--- config.mk ---
export PLATFORM = asap7
export DESIGN_NAME = spi_apb_cmd_sequencer
export DESIGN_NICKNAME = d
export VERILOG_FILES = /design/src/rtl/spi_apb_cmd_sequencer.sv
export SDC_FILE = /design/constraint.sdc
export NUM_CORES = 1
export LEC_CHECK = 0
export BUFFER_PORTS_ARGS = -buffer_cell BUFx2_ASAP7_75t_R
export CAP_MARGIN = 5
export CORE_MARGIN = 2.5
export CORE_UTILIZATION = 55
export CORNER = BC
export DETAILED_ROUTE_END_ITERATION = 16
export GPL_TIMING_DRIVEN = 0
export PLACE_DENSITY = 0.8
export SLEW_MARGIN = 10
export SYNTH_ARGS = -nofsm -noshare
export SYNTH_HDL_FRONTEND = slang
export SYNTH_SLANG_ARGS = --single-unit
export TNS_END_PERCENT = 30
--- constraint.sdc ---
# times in ps, capacitances in fF
create_clock -name clk_i -period 892 [get_ports clk_i]
set_clock_uncertainty 5 [all_clocks]
set_input_delay 89.2 -clock clk_i [delete_from_list [all_inputs] [get_ports clk_i]]
set_output_delay 89.2 -clock clk_i [all_outputs]
set_load 5 [all_outputs]
--- src/rtl/spi_apb_cmd_sequencer.sv ---
// APB master that turns one multi-byte SPI command descriptor into the
// register sequence of an SPI master peripheral (TX load, start, busy poll,
// RX capture) and returns the collected read bytes over valid/ready.
module spi_apb_cmd_sequencer #(
  parameter int          POLL_MAX   = 64,
  parameter logic [7:0]  DUMMY_BYTE = 8'hFF
) (
  input  logic        clk_i,
  input  logic        aresetn_i,
  // command descriptor
  input  logic        cmd_valid_i,
  output logic        cmd_ready_o,
  input  logic [2:0]  cmd_len_i,
  input  logic [47:0] cmd_bytes_i,
  input  logic [5:0]  cmd_is_write_i,
  // response
  output logic        rsp_valid_o,
  input  logic        rsp_ready_i,
  output logic [47:0] rsp_data_o,
  output logic        rsp_err_o,
  // APB master towards the SPI peripheral
  output logic [7:0]  paddr_o,
  output logic        psel_o,
  output logic        penable_o,
  output logic        pwrite_o,
  output logic [7:0]  pwdata_o,
  input  logic        pready_i,
  input  logic [7:0]  prdata_i
);

  // SPI master register map
  localparam logic [7:0] ADDR_TX     = 8'h00;
  localparam logic [7:0] ADDR_RX     = 8'h01;
  localparam logic [7:0] ADDR_CTRL   = 8'h02;
  localparam logic [7:0] ADDR_STATUS = 8'h03;
  localparam logic [7:0] CTRL_ABORT  = 8'h04;

  localparam int         PCW        = $clog2(POLL_MAX + 1);
  localparam logic [PCW-1:0] POLL_MAX_C = PCW'(POLL_MAX);

  // APB bus phase
  typedef enum logic [1:0] {
    ST_IDLE,
    ST_SETUP,
    ST_ACCESS,
    ST_RESP
  } state_e;

  // which register access of the current byte is in flight
  typedef enum logic [2:0] {
    STEP_TX,
    STEP_CTRL,
    STEP_POLL,
    STEP_RX,
    STEP_ABORT
  } step_e;

  state_e          state_q, state_d;
  step_e           step_q, step_d;
  logic [2:0]      byte_idx_q, byte_idx_d;
  logic [PCW-1:0]  poll_cnt_q, poll_cnt_d;
  logic [2:0]      len_q, len_d;
  logic [47:0]     bytes_q, bytes_d;
  logic [5:0]      mask_q, mask_d;

  logic            cmd_ready_q, cmd_ready_d;
  logic            rsp_valid_q, rsp_valid_d;
  logic [47:0]     rsp_data_q, rsp_data_d;
  logic            rsp_err_q, rsp_err_d;
  logic [7:0]      paddr_q, paddr_d;
  logic            psel_q, psel_d;
  logic            penable_q, penable_d;
  logic            pwrite_q, pwrite_d;
  logic [7:0]      pwdata_q, pwdata_d;

  logic            last_byte;
  logic            len_legal;
  logic            status_busy;
  logic [PCW-1:0]  poll_cnt_inc;

  assign last_byte    = (byte_idx_q == len_q - 3'd1);
  assign len_legal    = (cmd_len_i != 3'd0) && (cmd_len_i != 3'd7);
  assign status_busy  = prdata_i[0];
  assign poll_cnt_inc = poll_cnt_q + PCW'(1);

  // Next-state sequencing plus decode of the registered APB/handshake outputs.
  always_comb begin
    // NOTE: every signal gets its hold value first so no path through the
    // case statements can leave one unassigned and infer a latch.
    state_d     = state_q;
    step_d      = step_q;
    byte_idx_d  = byte_idx_q;
    poll_cnt_d  = poll_cnt_q;
    len_d       = len_q;
    bytes_d     = bytes_q;
    mask_d      = mask_q;
    rsp_data_d  = rsp_data_q;
    rsp_err_d   = rsp_err_q;
    paddr_d     = paddr_q;
    pwrite_d    = pwrite_q;
    pwdata_d    = pwdata_q;

    unique case (state_q)
      ST_IDLE: begin
        if (cmd_valid_i && cmd_ready_q) begin
          len_d      = cmd_len_i;
          bytes_d    = cmd_bytes_i;
          mask_d     = cmd_is_write_i;
          byte_idx_d = 3'd0;
          poll_cnt_d = '0;
          step_d     = STEP_TX;
          rsp_data_d = '0;
          rsp_err_d  = !len_legal;
          state_d    = len_legal ? ST_SETUP : ST_RESP;
        end
      end

      ST_SETUP: state_d = ST_ACCESS;

      ST_ACCESS: begin
        if (pready_i) begin
          state_d = ST_SETUP;
          unique case (step_q)
            STEP_TX:   step_d = STEP_CTRL;
            STEP_CTRL: begin
              step_d     = STEP_POLL;
              poll_cnt_d = '0;
            end
            STEP_POLL: begin
              if (status_busy) begin
                poll_cnt_d = poll_cnt_inc;
                step_d     = (poll_cnt_inc == POLL_MAX_C) ? STEP_ABORT : STEP_POLL;
              end else if (!mask_q[byte_idx_q]) begin
                step_d = STEP_RX;
              end else if (last_byte) begin
                state_d = ST_RESP;
              end else begin
                byte_idx_d = byte_idx_q + 3'd1;
                step_d     = STEP_TX;
              end
            end
            STEP_RX: begin
              rsp_data_d[8*byte_idx_q +: 8] = prdata_i;
              if (last_byte) begin
                state_d = ST_RESP;
              end else begin
                byte_idx_d = byte_idx_q + 3'd1;
                step_d     = STEP_TX;
              end
            end
            STEP_ABORT: begin
              rsp_err_d = 1'b1;
              state_d   = ST_RESP;
            end
            default: state_d = ST_RESP;
          endcase
        end
      end

      ST_RESP: begin
        if (rsp_ready_i) state_d = ST_IDLE;
      end

      default: state_d = ST_IDLE;
    endcase

    // Outputs are registered: decode them from the state being entered.
    cmd_ready_d = (state_d == ST_IDLE);
    rsp_valid_d = (state_d == ST_RESP);
    psel_d      = (state_d == ST_SETUP) || (state_d == ST_ACCESS);
    penable_d   = (state_d == ST_ACCESS);

    if (state_d == ST_SETUP) begin
      unique case (step_d)
        STEP_TX: begin
          paddr_d  = ADDR_TX;
          pwrite_d = 1'b1;
          pwdata_d = mask_d[byte_idx_d] ? bytes_d[8*byte_idx_d +: 8] : DUMMY_BYTE;
        end
        STEP_CTRL: begin
          paddr_d  = ADDR_CTRL;
          pwrite_d = 1'b1;
          pwdata_d = {6'b0, (byte_idx_d == len_d - 3'd1), 1'b1};
        end
        STEP_POLL: begin
          paddr_d  = ADDR_STATUS;
          pwrite_d = 1'b0;
          pwdata_d = 8'h00;
        end
        STEP_RX: begin
          paddr_d  = ADDR_RX;
          pwrite_d = 1'b0;
          pwdata_d = 8'h00;
        end
        STEP_ABORT: begin
          paddr_d  = ADDR_CTRL;
          pwrite_d = 1'b1;
          pwdata_d = CTRL_ABORT;
        end
        default: begin
          paddr_d  = 8'h00;
          pwrite_d = 1'b0;
          pwdata_d = 8'h00;
        end
      endcase
    end else if (state_d != ST_ACCESS) begin
      // bus quiet outside a transfer; during ACCESS the setup values hold
      paddr_d  = 8'h00;
      pwrite_d = 1'b0;
      pwdata_d = 8'h00;
    end
  end

  // State and output registers; async reset drops the bus immediately.
  always_ff @(posedge clk_i or negedge aresetn_i) begin
    if (!aresetn_i) begin
      state_q     <= ST_IDLE;
      step_q      <= STEP_TX;
      byte_idx_q  <= 3'd0;
      poll_cnt_q  <= '0;
      len_q       <= 3'd0;
      bytes_q     <= '0;
      mask_q      <= '0;
      cmd_ready_q <= 1'b0;
      rsp_valid_q <= 1'b0;
      rsp_data_q  <= '0;
      rsp_err_q   <= 1'b0;
      paddr_q     <= 8'h00;
      psel_q      <= 1'b0;
      penable_q   <= 1'b0;
      pwrite_q    <= 1'b0;
      pwdata_q    <= 8'h00;
    end else begin
      // NOTE: non-blocking assignments so every flop samples the values from
      // before this edge, independent of statement order.
      state_q     <= state_d;
      step_q      <= step_d;
      byte_idx_q  <= byte_idx_d;
      poll_cnt_q  <= poll_cnt_d;
      len_q       <= len_d;
      bytes_q     <= bytes_d;
      mask_q      <= mask_d;
      cmd_ready_q <= cmd_ready_d;
      rsp_valid_q <= rsp_valid_d;
      rsp_data_q  <= rsp_data_d;
      rsp_err_q   <= rsp_err_d;
      paddr_q     <= paddr_d;
      psel_q      <= psel_d;
      penable_q   <= penable_d;
      pwrite_q    <= pwrite_d;
      pwdata_q    <= pwdata_d;
    end
  end

  assign cmd_ready_o = cmd_ready_q;
  assign rsp_valid_o = rsp_valid_q;
  assign rsp_data_o  = rsp_data_q;
  assign rsp_err_o   = rsp_err_q;
  assign paddr_o     = paddr_q;
  assign psel_o      = psel_q;
  assign penable_o   = penable_q;
  assign pwrite_o    = pwrite_q;
  assign pwdata_o    = pwdata_q;

endmodule

==> out/results.md, run 1 <==
| Parameter | This run | Unit |
|---|---|---|
| Result of the run | completed | - |
| Number of hold-slack violations in the final timing report | 0 | - |
| Starting density of the core | 56.3 | % |
| Maximum number of pins on one net before global-route repair | 55 | - |
| First-pass detailed-route iteration total | 4 | - |
| LEAKAGE | 65.3 | nW |
| Final weighted congestion in routability-driven placement | 0.589 | - |
| Insertion delay to the later sink of the worst-skew pair | 63 | ps |
| Setup repair after global routing missed its margin | no | - |
| Crit path launch type | register | - |
| Clock tree from TritonCTS | built | - |
| Power consumption | 1.34 | mW |
| Number of maximum-capacitance violations | 0 | - |
| Y dimension of the die | 18.8 | um |
| Worst min-delay path class | in -> async | - |
| Hold buffers post-CTS | 0 | - |
| Number of warnings issued by yosys | 1 | - |
| Diodes inserted | 0 | - |
| Share of final-layout standard cells stronger than drive strength 1 | 35.4 | % |
| WL M4 | 329 | um |
| Per-cell routed wire length | 2.08 | um |
| H-tree depth | 4 | - |
| Detailed-placement wirelength estimate | 1900 | um |
| Row cnt | 50 | - |
| Global-route wire length before repair | 3660 | um |
| Max-slew violation count | 0 | - |
| Highest metal layer with signal wires | M5 | - |
| Clock Pin Slew Worst Setup and Hold Paths | 13 | ps |
| Overflow after GRT | 0 | - |
| Biggest area contributors in the synthesized netlist | DFFASRHQNx1, OA21x2, AO21x1, NAND2x1, NOR2x1 | - |
| Power per unit of standard cell area | 10,300 | mW/mm2 |
| Via count of the first global-routing pass | 6,863 | - |
| Storage element area | 51.6 | um2 |
| Setup-failing EPs final | 0 | - |
| Total routed wirelength | 2360 | um |
| DRT antenna net count | 0 | - |
| Number of filler cells placed in the layout | 1,012 | - |
| Sum of negative setup slack | 0 | ps |
| Die Outline Area | 352 | um2 |
| Largest buffer count on any clock path | 2 | - |
| Synth unique cells | 40 | - |
| Post-cts sizing count | 0 | - |
| Post-route worst setup slack | 539 | ps |
| Share of Yosys cell area claimed by the top area cell type | 49.4 | % |
| GRT Resource Usage Total | 8.25 | % |
| Primary flip-flop cell chosen by synthesis mapping | DFFASRHQNx1 | - |
| Worst Tran Pin Value | 112 | ps |
| DRC violation count after routing | 0 | - |
| Total core area | 185 | um2 |
| Fin crit period | 353 | ps |
| DRT M2 WL | 814 | um |
| # Post-CTS Setup Buffers | 0 | - |
| Element type at the critical path end | register | - |
| Maximum frequency from static timing analysis | 2830 | MHz |
| Max-slew headroom | 65.1 | % |
| Placed Cells | 1,102 | - |
| Routed via count divided by cell count | 6.58 | - |
| Boundary pin count | 140 | - |
| Final #Nets | 1,091 | - |
| Area leader, netlist | DFFASRHQNx1 | - |
| Pre-CTS setup slack | 509 | ps |
| FFs w/ async S/R, synth | 100 | % |
| Count of input and output buffers | 133 | - |
| Tightest hold margin | 26.2 | ps |
| Die outline width | 18.8 | um |
| Clk sink count | 136 | - |
| Worst Path Arrival | 395 | ps |
| Mapped Avg Cell Area | 0.143 | um2 |
| Post-Syn Instances | 727 | - |
| Count of state elements after synthesis | 136 | - |
| Highest fanout seen on the critical path | 10 | - |
| Non-filler instance count after layout | 1,134 | - |
| M3 wire length | 1070 | um |
| Post-route fraction of the period consumed by the critical path | 39.6 | % |
| Post-synthesis to final-layout area growth | 24.0 | % |
| Type of the worst setup path | reg -> reg | - |
| Max IR drop VDD | 2.74 | mV |
| Required time worst endpoint | 934 | ps |
| Netlist area before placement | 104 | um2 |
| Proportion of synthesized chip area in sequential cells | 49.4 | % |
| DRC violation total after the first TritonRoute iteration | 152 | - |
| Multi-input logic area | 45.6 | um2 |
| DR vias | 7,462 | - |
| Number of buffers created by CTS | 17 | - |
| Clock Tree Root | BUFx4 | - |
state kept, by name (all words and copies together) (netlist names), 3 cells and up:
register and count:
mask_q 6, len_q 3, step_q 3, bytes_q 48
pwdata_o 8, poll_cnt_q 7, rsp_data_o 48, byte_idx_q 3
area by class of cell:
type / count / area share, %
flip-flops and latches: 136 / 39.8
multi-input cells: 457 / 35.2
repair buffers: 135 / 8.00
tie cells: 142 / 4.80
clock buffers: 22 / 3.50
inverters: 91 / 3.09
plain buffers: 41 / 2.39
well taps: 100 / 2.25
clock inverters: 10 / 0.890
where the power goes:
part	switching, mW	leakage, nW	internal (mW)
clock network	0.102	5.08	0.151
logic	0.394	45.2	0.336
registers	0.0448	15.1	0.310
total	0.541	65.3	0.797
critical path, stage by stage, from the launching register on:
cell         delay (ps)
DFFASRHQNx1          49
INVx1                16
BUFx2                26
AND2x2               26
NAND2x1              21
AO31x2               24
AO221x1              29
BUFx2                27
BUFx2                27
AND2x2               17
AO21x1               13
AOI22x1              10
OA211x2              32
OAI22x1              11
path summary, 6_finish.rpt:
check / startpoint / to / slack, ps / depth (start not counted)
worst max-delay path: state_q[1] / pwdata_o[6] / 539 / 13
worst min-delay path: aresetn_i / bytes_q[22] / 26 / 1
worst max register to register: state_q[1] / pwdata_o[6] / 539 / 13
worst min register to register: poll_cnt_q[6] / poll_cnt_q[6] / 34 / 1
max in group asynchronous: aresetn_i / byte_idx_q[2] / 752 / 3
min in group clk_i: poll_cnt_q[6] / poll_cnt_q[6] / 34 / 1
cell usage in the layout (no fill, tap or decap), types with 11 or more instances in the layout:
| cell | instances |
|---|---|
| NOR2x1 | 52 |
| AND3x1 | 26 |
| NAND2x1 | 61 |
| OR2x2 | 13 |
| AO32x1 | 11 |
| AND2x2 | 45 |
| AOI21x1 | 11 |
| OA21x2 | 71 |
| BUFx10 | 16 |
| INVx1 | 90 |
| DFFASRHQNx1 | 136 |
| AO21x1 | 80 |
| OA211x2 | 12 |
| BUFx2 | 170 |
| TIEHIx1 | 136 |
| OAI21x1 | 11 |
logic make-up (layout without fill, tap and decap cells):
| logic type | Yosys count | count (layout) | synth area share [%] |
|---|---|---|---|
| XOR/XNOR | 7 | 7 | 1.08 |
| AO/OA/AOI/OAI | 226 | 226 | 23.2 |
| flip-flops | 136 | 136 | 49.4 |
| buffers and inverters | 132 | 299 | 6.79 |
| other | 2 | 142 | 0.0839 |
| AND/OR/NAND/NOR | 224 | 224 | 19.4 |
stage by stage:
step	cell area [um2]	utilization (%)
after floorplan	110	-
after global placement	123	66.5
after detailed placement	124	66.8
after CTS	129	69.9
after global routing	129	69.9
final	129	69.9
layer usage:
layer	vias up	track usage, %
M7	-	0
M6	0	0
M5	0	3.65
M4	90	3.80
M3	526	15.3
M2	3979	18.0
M1	2867	-
cells in the mapped netlist, drive strengths merged (2+ instances only):
cell and count:
AND2 47, AND3 26, AND4 7, AO21 81, AO22 2, AO221 5
AO32 11, AOI21 11, AOI211 4, AOI22 6, BUF 41, DFFASRHQN 136
INV 91, NAND2 61, NAND3 3, NOR2 52, OA21 71, OA211 12
OA22 3, OAI21 11, OAI22 5, OR2 13, OR3 7, OR4 4
OR5 2, XNOR2 5, XOR2 2
(Power assumes the default switching activity.)
==> inputs of run 2 (changes only) <==
- clock period: 892 -> 355 ps (I/O delays scaled with it)
==> run 2 against run 1 <==
Utilization up 5.2 points; total power rose to 2.6 times the previous value; design area up 7.5%; wire length up 8.4%; critical endpoint unchanged; highest routed layer unchanged.
==> out/results.md, run 2 (synthesis results as in run 1) <==
| Parameter | This run | Unit | Delta |
|---|---|---|---|
| Total routed wirelength | 2560 | um | +8.4% |
| DRT antenna net count | 0 | - | unchanged |
| Highest metal layer with signal wires | M5 | - |  |
| Element type at the critical path end | register | - |  |
| Clock Pin Slew Worst Setup and Hold Paths | 12 | ps | about the same |
| Highest fanout seen on the critical path | 10 | - | unchanged |
| R2R cell count | 13 | - | unchanged |
| Critical path startpoint | byte_idx_q[0] | - |  |
| Row cnt | 50 | - | unchanged |
| Placed Cells | 1,102 | - | unchanged |
| Type of the worst setup path | reg -> reg | - |  |
| DR vias | 8,313 | - | +11% |
| Diodes inserted | 0 | - | unchanged |
| Max-slew headroom | 62.0 | % | -3.1 points |
| Finished layout cell area | 139 | um2 | +7.5% |
| Worst min-delay path class | in -> reg | - |  |
| Final core utilization | 75.1 | % | +5.2 points |
| First-pass detailed-route iteration total | 4 | - | unchanged |
| Clock Power Share | 18.6 | % | -0.3 points |
| DRC violation total after the first TritonRoute iteration | 196 | - | +29% |
| GRT Resource Usage Total | 8.90 | % | +0.65 points |
| Detailed-placement wirelength estimate | 1900 | um | unchanged |
| Source of the worst hold timing path | prdata_i[0] | - |  |
| Pre-CTS setup slack | 7.34 | ps | -502 ps |
| Y dimension of the die | 18.8 | um | unchanged |
| Post-route fraction of the period consumed by the critical path | 98.5 | % | +59 points |
| Clock tree from TritonCTS | built | - |  |
| Routed via count divided by cell count | 6.57 | - | -0.21% |
| Post-place instance area | 124 | um2 | unchanged |
| H-tree depth | 4 | - | unchanged |
| Clock Tree Root | BUFx4 | - |  |
| Worst Tran Pin Value | 122 | ps | +9.97 ps |
| Per-cell routed wire length | 2.02 | um | -2.9% |
| Starting density of the core | 56.3 | % | unchanged |
| Tightest hold margin | 2.36 | ps | -23.9 ps |
| Portion of total power attributed to combinational logic | 55.2 | % | +0.6 points |
| Most common library cell in the layout ignoring fill and taps | BUFx2 | - |  |
| Die outline width | 18.8 | um | unchanged |
| WL M4 | 341 | um | +3.6% |
| M3 wire length | 1250 | um | +16% |
| Total core area | 185 | um2 | unchanged |
| Required time worst endpoint | 397 | ps | -537 ps |
| Final weighted congestion in routability-driven placement | 0.589 | - | unchanged |
| Setup-failing EPs final | 0 | - | unchanged |
| Setup repair after global routing missed its margin | yes | - |  |
| Instance count along the most critical hold path | 3 | - |  |
| DRT M2 WL | 864 | um | +6.1% |
| Max-slew violation count | 0 | - | unchanged |
| Post-synthesis to final-layout area growth | 33.3 | % |  |
| Number of maximum-capacitance violations | 0 | - | unchanged |
| Fin crit period | 350 | ps | -3.18 ps |
| Worst R2R Start | byte_idx_q[0] | - |  |
| Cell-internal power | 2.03 | mW | +150% |
| Final #Nets | 1,223 | - | +12% |
| # Post-CTS Setup Buffers | 0 | - | unchanged |
| Power per unit of standard cell area | 24,600 | mW/mm2 | +140% |
| Number of hold-slack violations in the final timing report | 0 | - | unchanged |
| Worst Path Arrival | 391 | ps | -3 ps |
| Highest-count cells in the layout ignoring fill and taps | BUFx2, DFFASRHQNx1, TIEHIx1 | - |  |
| Clk sink count | 136 | - | unchanged |
| Result of the run | completed | - |  |
| Number of buffers created by CTS | 17 | - | unchanged |
| LEAKAGE | 71.2 | nW | +9.0% |
| Maximum number of pins on one net before global-route repair | 55 | - | unchanged |
| Largest buffer count on any clock path | 2 | - | unchanged |
| Share of final-layout standard cells stronger than drive strength 1 | 42.7 | % | +7.3 points |
| Via count of the first global-routing pass | 7,609 | - | +11% |
| DRC violation count after routing | 0 | - | unchanged |
| Max IR drop VDD | 6.96 | mV | +150% |
| Switching part of the total power | 40.6 | % | +0.18 points |
| Switching power | 1.39 | mW | +160% |
| Boundary pin count | 140 | - | unchanged |
| Count of input and output buffers | 133 | - | unchanged |
| Post-route worst setup slack | 5.38 | ps | -534 ps |
| Global-route wire length before repair | 4000 | um | +9.3% |
| Die Outline Area | 352 | um2 | unchanged |
| Maximum frequency from static timing analysis | 2860 | MHz | +0.91% |
| Overflow after GRT | 0 | - | unchanged |
| Crit path launch type | register | - |  |
| Sequential fraction of design power | 26.1 | % | -0.4 points |
| Non-filler instance count after layout | 1,266 | - | +12% |
| Insertion delay to the later sink of the worst-skew pair | 63 | ps | about the same |
[run 2: cell types whose count changed in the layout (fill, tap and decap cells not counted), sizes merged]
cell / before / now
BUF: 198 / 330
[run 2: stage by stage]
| stage | TNS [ps] | power, mW |
|---|---|---|
| floorplan | 0 | 2.46 |
| global route | -0.193 | 3.52 |
| global placement | 0 | 2.72 |
| finish | 0 | 3.42 |
| detailed placement | 0 | 2.74 |
| CTS | 0 | 3.40 |
[run 2: repair_timing]
item	4_1_cts	5_1_grt
hold buffers	132	0
hold endpoints to repair	100	0
endpoints found under the setup margin	0	5
resized for setup	0	3
[run 2: metal layers]
layer	GRT usage, %	up-vias
M7	0	-
M6	0	0
M5	2.89	0
M4	3.18	84
M3	17.8	634
M2	19.6	4464
M1	-	3131
[run 2: power by group through the flow]
stage / sequential (mW) / combinational (mW) / clock, mW
global route: 0.902 / 1.96 / 0.656
global placement: 0.903 / 1.82 / 0
detailed placement: 0.902 / 1.83 / 0
CTS: 0.892 / 1.87 / 0.638
finish: 0.893 / 1.89 / 0.637
floorplan: 0.889 / 1.57 / 0
[run 2: worst paths after layout]
check	slack [ps]	to
max in group asynchronous	266	rsp_data_o[9]
worst min register to register	34	poll_cnt_q[6]
worst min-delay path	2	rsp_data_o[16]
worst max-delay path	5	pwdata_o[6]
min in group asynchronous	8	bytes_q[14]
worst max register to register	5	pwdata_o[6]
[run 2: area by class of cell]
type	count	area (um2)
Timing Repair Buffer	267	20.0
Sequential cell	136	51.6
Clock buffer	22	4.53
Buffer	41	3.13
Tie cell	142	6.21
Multi-Input combinational cell	457	45.6
Tap cell	100	2.92
Inverter	91	3.99
Clock inverter	10	1.15
Fill cell	914	46.1
[run 2: critical path, stage by stage (launching register included)]
cell and delay, ps:
DFFASRHQNx1 47, BUFx6f 20, AND2x4 17, OA211x2 30, AO221x1 26, AO21x1 16
AO221x1 29, INVx2 19, BUFx3 23, BUFx3 25, AO21x1 17, AOI22x1 10
OA211x2 32, OAI22x1 11
==> inputs of run 3 (changes only) <==
- ABC_AREA: not set -> 1
- PLACE_DENSITY: 0.8 -> 0.79
- SLEW_MARGIN: 10 -> not set
==> run 3 against run 2 <==
Via count decreased by 1.3%; design area increased by 0.73%; clock power decreased by 5.7%; clock-buffer cell count decreased by 1; critical path depth increased by 1; wire length decreased by 0.43%; utilization decreased by 2.4 points; non-clock buffer count decreased by 42; fmax increased by 4.5%; sequential share of layout area decreased by 0.27 points; sequential power decreased by 12%; critical endpoint is now pwdata_o[5]; critical path type unchanged; synthesized cell count increased by 8.7%.
==> out/results.md, run 3 <==
| Parameter | This run | Unit | Delta |
|---|---|---|---|
| Diodes inserted | 0 | - | unchanged |
| FFs w/ async S/R, synth | 100 | % | unchanged |
| Row cnt | 51 | - | +2.0% |
| DR vias | 8,202 | - | -1.3% |
| Starting density of the core | 56.3 | % | about the same |
| Highest fanout seen on the critical path | 10 | - | unchanged |
| DRT M2 WL | 897 | um | +3.8% |
| Placed Cells | 1,167 | - | +5.9% |
| Number of maximum-capacitance violations | 0 | - | unchanged |
| Y dimension of the die | 19.0 | um | +1.5% |
| Clk sink count | 136 | - | unchanged |
| R2R cell count | 14 | - | +1 |
| Post-Syn Instances | 790 | - | +8.7% |
| Total core area | 193 | um2 | +4.0% |
| Clock tree from TritonCTS | built | - |  |
| Largest buffer count on any clock path | 2 | - | unchanged |
| Boundary pin count | 140 | - | unchanged |
| Highest-count cells in the layout ignoring fill and taps | BUFx2, DFFASRHQNx1, TIEHIx1 | - |  |
| Hold buffers post-CTS | 90 | - | -32% |
| Proportion of synthesized chip area in sequential cells | 47.5 | % | -1.9 points |
| Post-place instance area | 128 | um2 | +3.4% |
| Clock Pin Slew Worst Setup and Hold Paths | 13 | ps | about the same |
| DRC violation count after routing | 0 | - | unchanged |
| # Post-CTS Setup Buffers | 0 | - | unchanged |
| Setup repair after global routing missed its margin | no | - |  |
| Global-route wire length before repair | 4020 | um | +0.55% |
| Post-synthesis to final-layout area growth | 29.1 | % |  |
| Critical path startpoint | state_q[0] | - |  |
| Netlist area before placement | 109 | um2 | +4.0% |
| Number of hold-slack violations in the final timing report | 0 | - | unchanged |
| Leading post-synthesis cells by instance count | DFFASRHQNx1, INVx1, NOR2x1 | - |  |
| Detailed-placement wirelength estimate | 1960 | um | +3.3% |
| Mapped Avg Cell Area | 0.137 | um2 | -4.3% |
| Max IR drop VDD | 5.99 | mV | -14% |
| Worst Tran Pin Value | 122 | ps | +0.338 ps |
| Die Outline Area | 363 | um2 | +2.9% |
| H-tree depth | 4 | - | unchanged |
| WL M4 | 286 | um | -16% |
| Share of Yosys cell area claimed by the top area cell type | 47.5 | % | -1.9 points |
| Finished layout cell area | 140 | um2 | +0.73% |
| Worst Path Arrival | 377 | ps | -15 ps |
| Count of input and output buffers | 133 | - | unchanged |
| DRT antenna net count | 0 | - | unchanged |
| Final weighted congestion in routability-driven placement | 0.552 | - | -6.4% |
| Pre-CTS setup slack | 28.9 | ps | +21.5 ps |
| Instance count along the most critical hold path | 5 | - | +2 |
| Non-filler instance count after layout | 1,289 | - | +1.8% |
| Maximum frequency from static timing analysis | 2990 | MHz | +4.5% |
| Worst min-delay path class | in -> reg | - |  |
| Die outline width | 19.0 | um | +1.5% |
| Per-cell routed wire length | 1.98 | um | -2.2% |
| First-pass detailed-route iteration total | 4 | - | unchanged |
| Count of state elements after synthesis | 136 | - | unchanged |
| Share of final-layout standard cells stronger than drive strength 1 | 29.9 | % | -13 points |
| Setup-failing EPs final | 0 | - | unchanged |
| Result of the run | completed | - |  |
| Library cell with the highest instance count after synthesis | DFFASRHQNx1 | - |  |
| Element type at the critical path end | register | - |  |
| Number of warnings issued by yosys | 1 | - | unchanged |
| Power per unit of standard cell area | 19,300 | mW/mm2 | -22% |
| Post-cts sizing count | 0 | - | unchanged |
| Number of filler cells placed in the layout | 1,021 | - | +12% |
| Area leader, netlist | DFFASRHQNx1 | - |  |
| Worst R2R Start | state_q[0] | - |  |
| M3 wire length | 1270 | um | +1.6% |
| DRC violation total after the first TritonRoute iteration | 122 | - | -38% |
| Synth unique cells | 30 | - | -25% |
| Clock Tree Root | BUFx4 | - |  |
| Insertion delay to the later sink of the worst-skew pair | 62 | ps | about the same |
| Overflow after GRT | 0 | - | unchanged |
| Type of the worst setup path | reg -> reg | - |  |
| LEAKAGE | 69.9 | nW | -1.9% |
| Max-slew violation count | 0 | - | unchanged |
| GRT Resource Usage Total | 8.54 | % | -0.36 points |
| Sum of negative setup slack | 0 | ps | unchanged |
| Total routed wirelength | 2550 | um | -0.43% |
| Biggest area contributors in the synthesized netlist | DFFASRHQNx1, NOR2x1, AO21x1, NAND2x1, OAI21x1 | - |  |
| Via count of the first global-routing pass | 7,666 | - | +0.75% |
| Fin crit period | 335 | ps | -15.0 ps |
| Max-slew headroom | 61.9 | % | -0.11 points |
| Required time worst endpoint | 397 | ps | about the same |
| Routed via count divided by cell count | 6.36 | - | -3.1% |
| Post-route worst setup slack | 20.4 | ps | +15.0 ps |
| Maximum number of pins on one net before global-route repair | 63 | - | +15% |
| Most common library cell in the layout ignoring fill and taps | BUFx2 | - |  |
| Number of buffers created by CTS | 17 | - | unchanged |
| Source of the worst hold timing path | cmd_bytes_i[22] | - |  |
| Crit path launch type | register | - |  |
| Final #Nets | 1,244 | - | +1.7% |
| Primary flip-flop cell chosen by synthesis mapping | DFFASRHQNx1 | - |  |
| Post-route fraction of the period consumed by the critical path | 94.3 | % | -4.2 points |
[run 3: layer usage]
metal	vias to the layer above	share of wire [%]	track usage, %
M6	0	0	0
M1	3170	-	-
M3	557	50	17.5
M7	-	0	0
M2	4405	35	18.4
M4	70	11	3.10
M5	0	3.9	2.54
[run 3: kinds of logic after synthesis]
| logic type | count (synthesis) | synth area share [%] |
|---|---|---|
| compound gates | 226 | 22.4 |
| xor+xnor | 8 | 1.20 |
| buf+inv | 183 | 8.99 |
| flops | 136 | 47.5 |
| other cells | 2 | 0.0806 |
| simple gates | 235 | 19.8 |
[run 3: path summary, 6_finish.rpt]
path                                      end  slack, ps
worst min register to register  poll_cnt_q[6]         36
min in group asynchronous          bytes_q[6]          4
max in group asynchronous          bytes_q[5]        265
worst max-delay path              pwdata_o[5]         20
worst min-delay path              bytes_q[22]          2
worst max register to register    pwdata_o[5]         20
[run 3: layout make-up]
type | count | area [um2] | share of cell area (%)
Timing Repair Buffer | 225 | 16.9 | 12.1
Clock inverter | 11 | 1.43 | 1.02
Tap cell | 102 | 2.97 | 2.12
Buffer | 41 | 3.37 | 2.40
Inverter | 142 | 6.39 | 4.56
Sequential cell | 136 | 51.6 | 36.8
Tie cell | 142 | 6.21 | 4.43
Multi-Input combinational cell | 469 | 47.1 | 33.6
Clock buffer | 21 | 4.14 | 2.96
[run 3: per-stage QoR]
step           power [mW]  hold WS, ps  utilization [%]
3_5_place_dp         2.08         35.1             66.4
3_3_place_gp         2.07         34.5             66.1
6_report             2.70         2.24             72.7
5_1_grt              2.79       0.0184             72.7
4_1_cts              2.70        0.667             72.7
2_1_floorplan        1.89         13.6                -
[run 3: report_power, final]
part / switching (mW) / total, mW / internal (mW)
Clock: 0.255 / 0.601 / 0.346
Combinational: 0.793 / 1.31 / 0.514
Sequential: 0.0819 / 0.790 / 0.708
Total: 1.13 / 2.70 / 1.57
[run 3: worst max-delay path: stages, from the launching register on]
cell         delay [ps]
DFFASRHQNx1          56
NAND2x1              20
BUFx3                25
INVx2                 9
AND3x1               20
INVx1                24
AOI21x1              13
AOI21x1              28
BUFx2                39
OAI21x1              15
NOR2x1               11
OAI21x1              10
NAND2x1              14
OAI21x1               9
NAND2x1              11
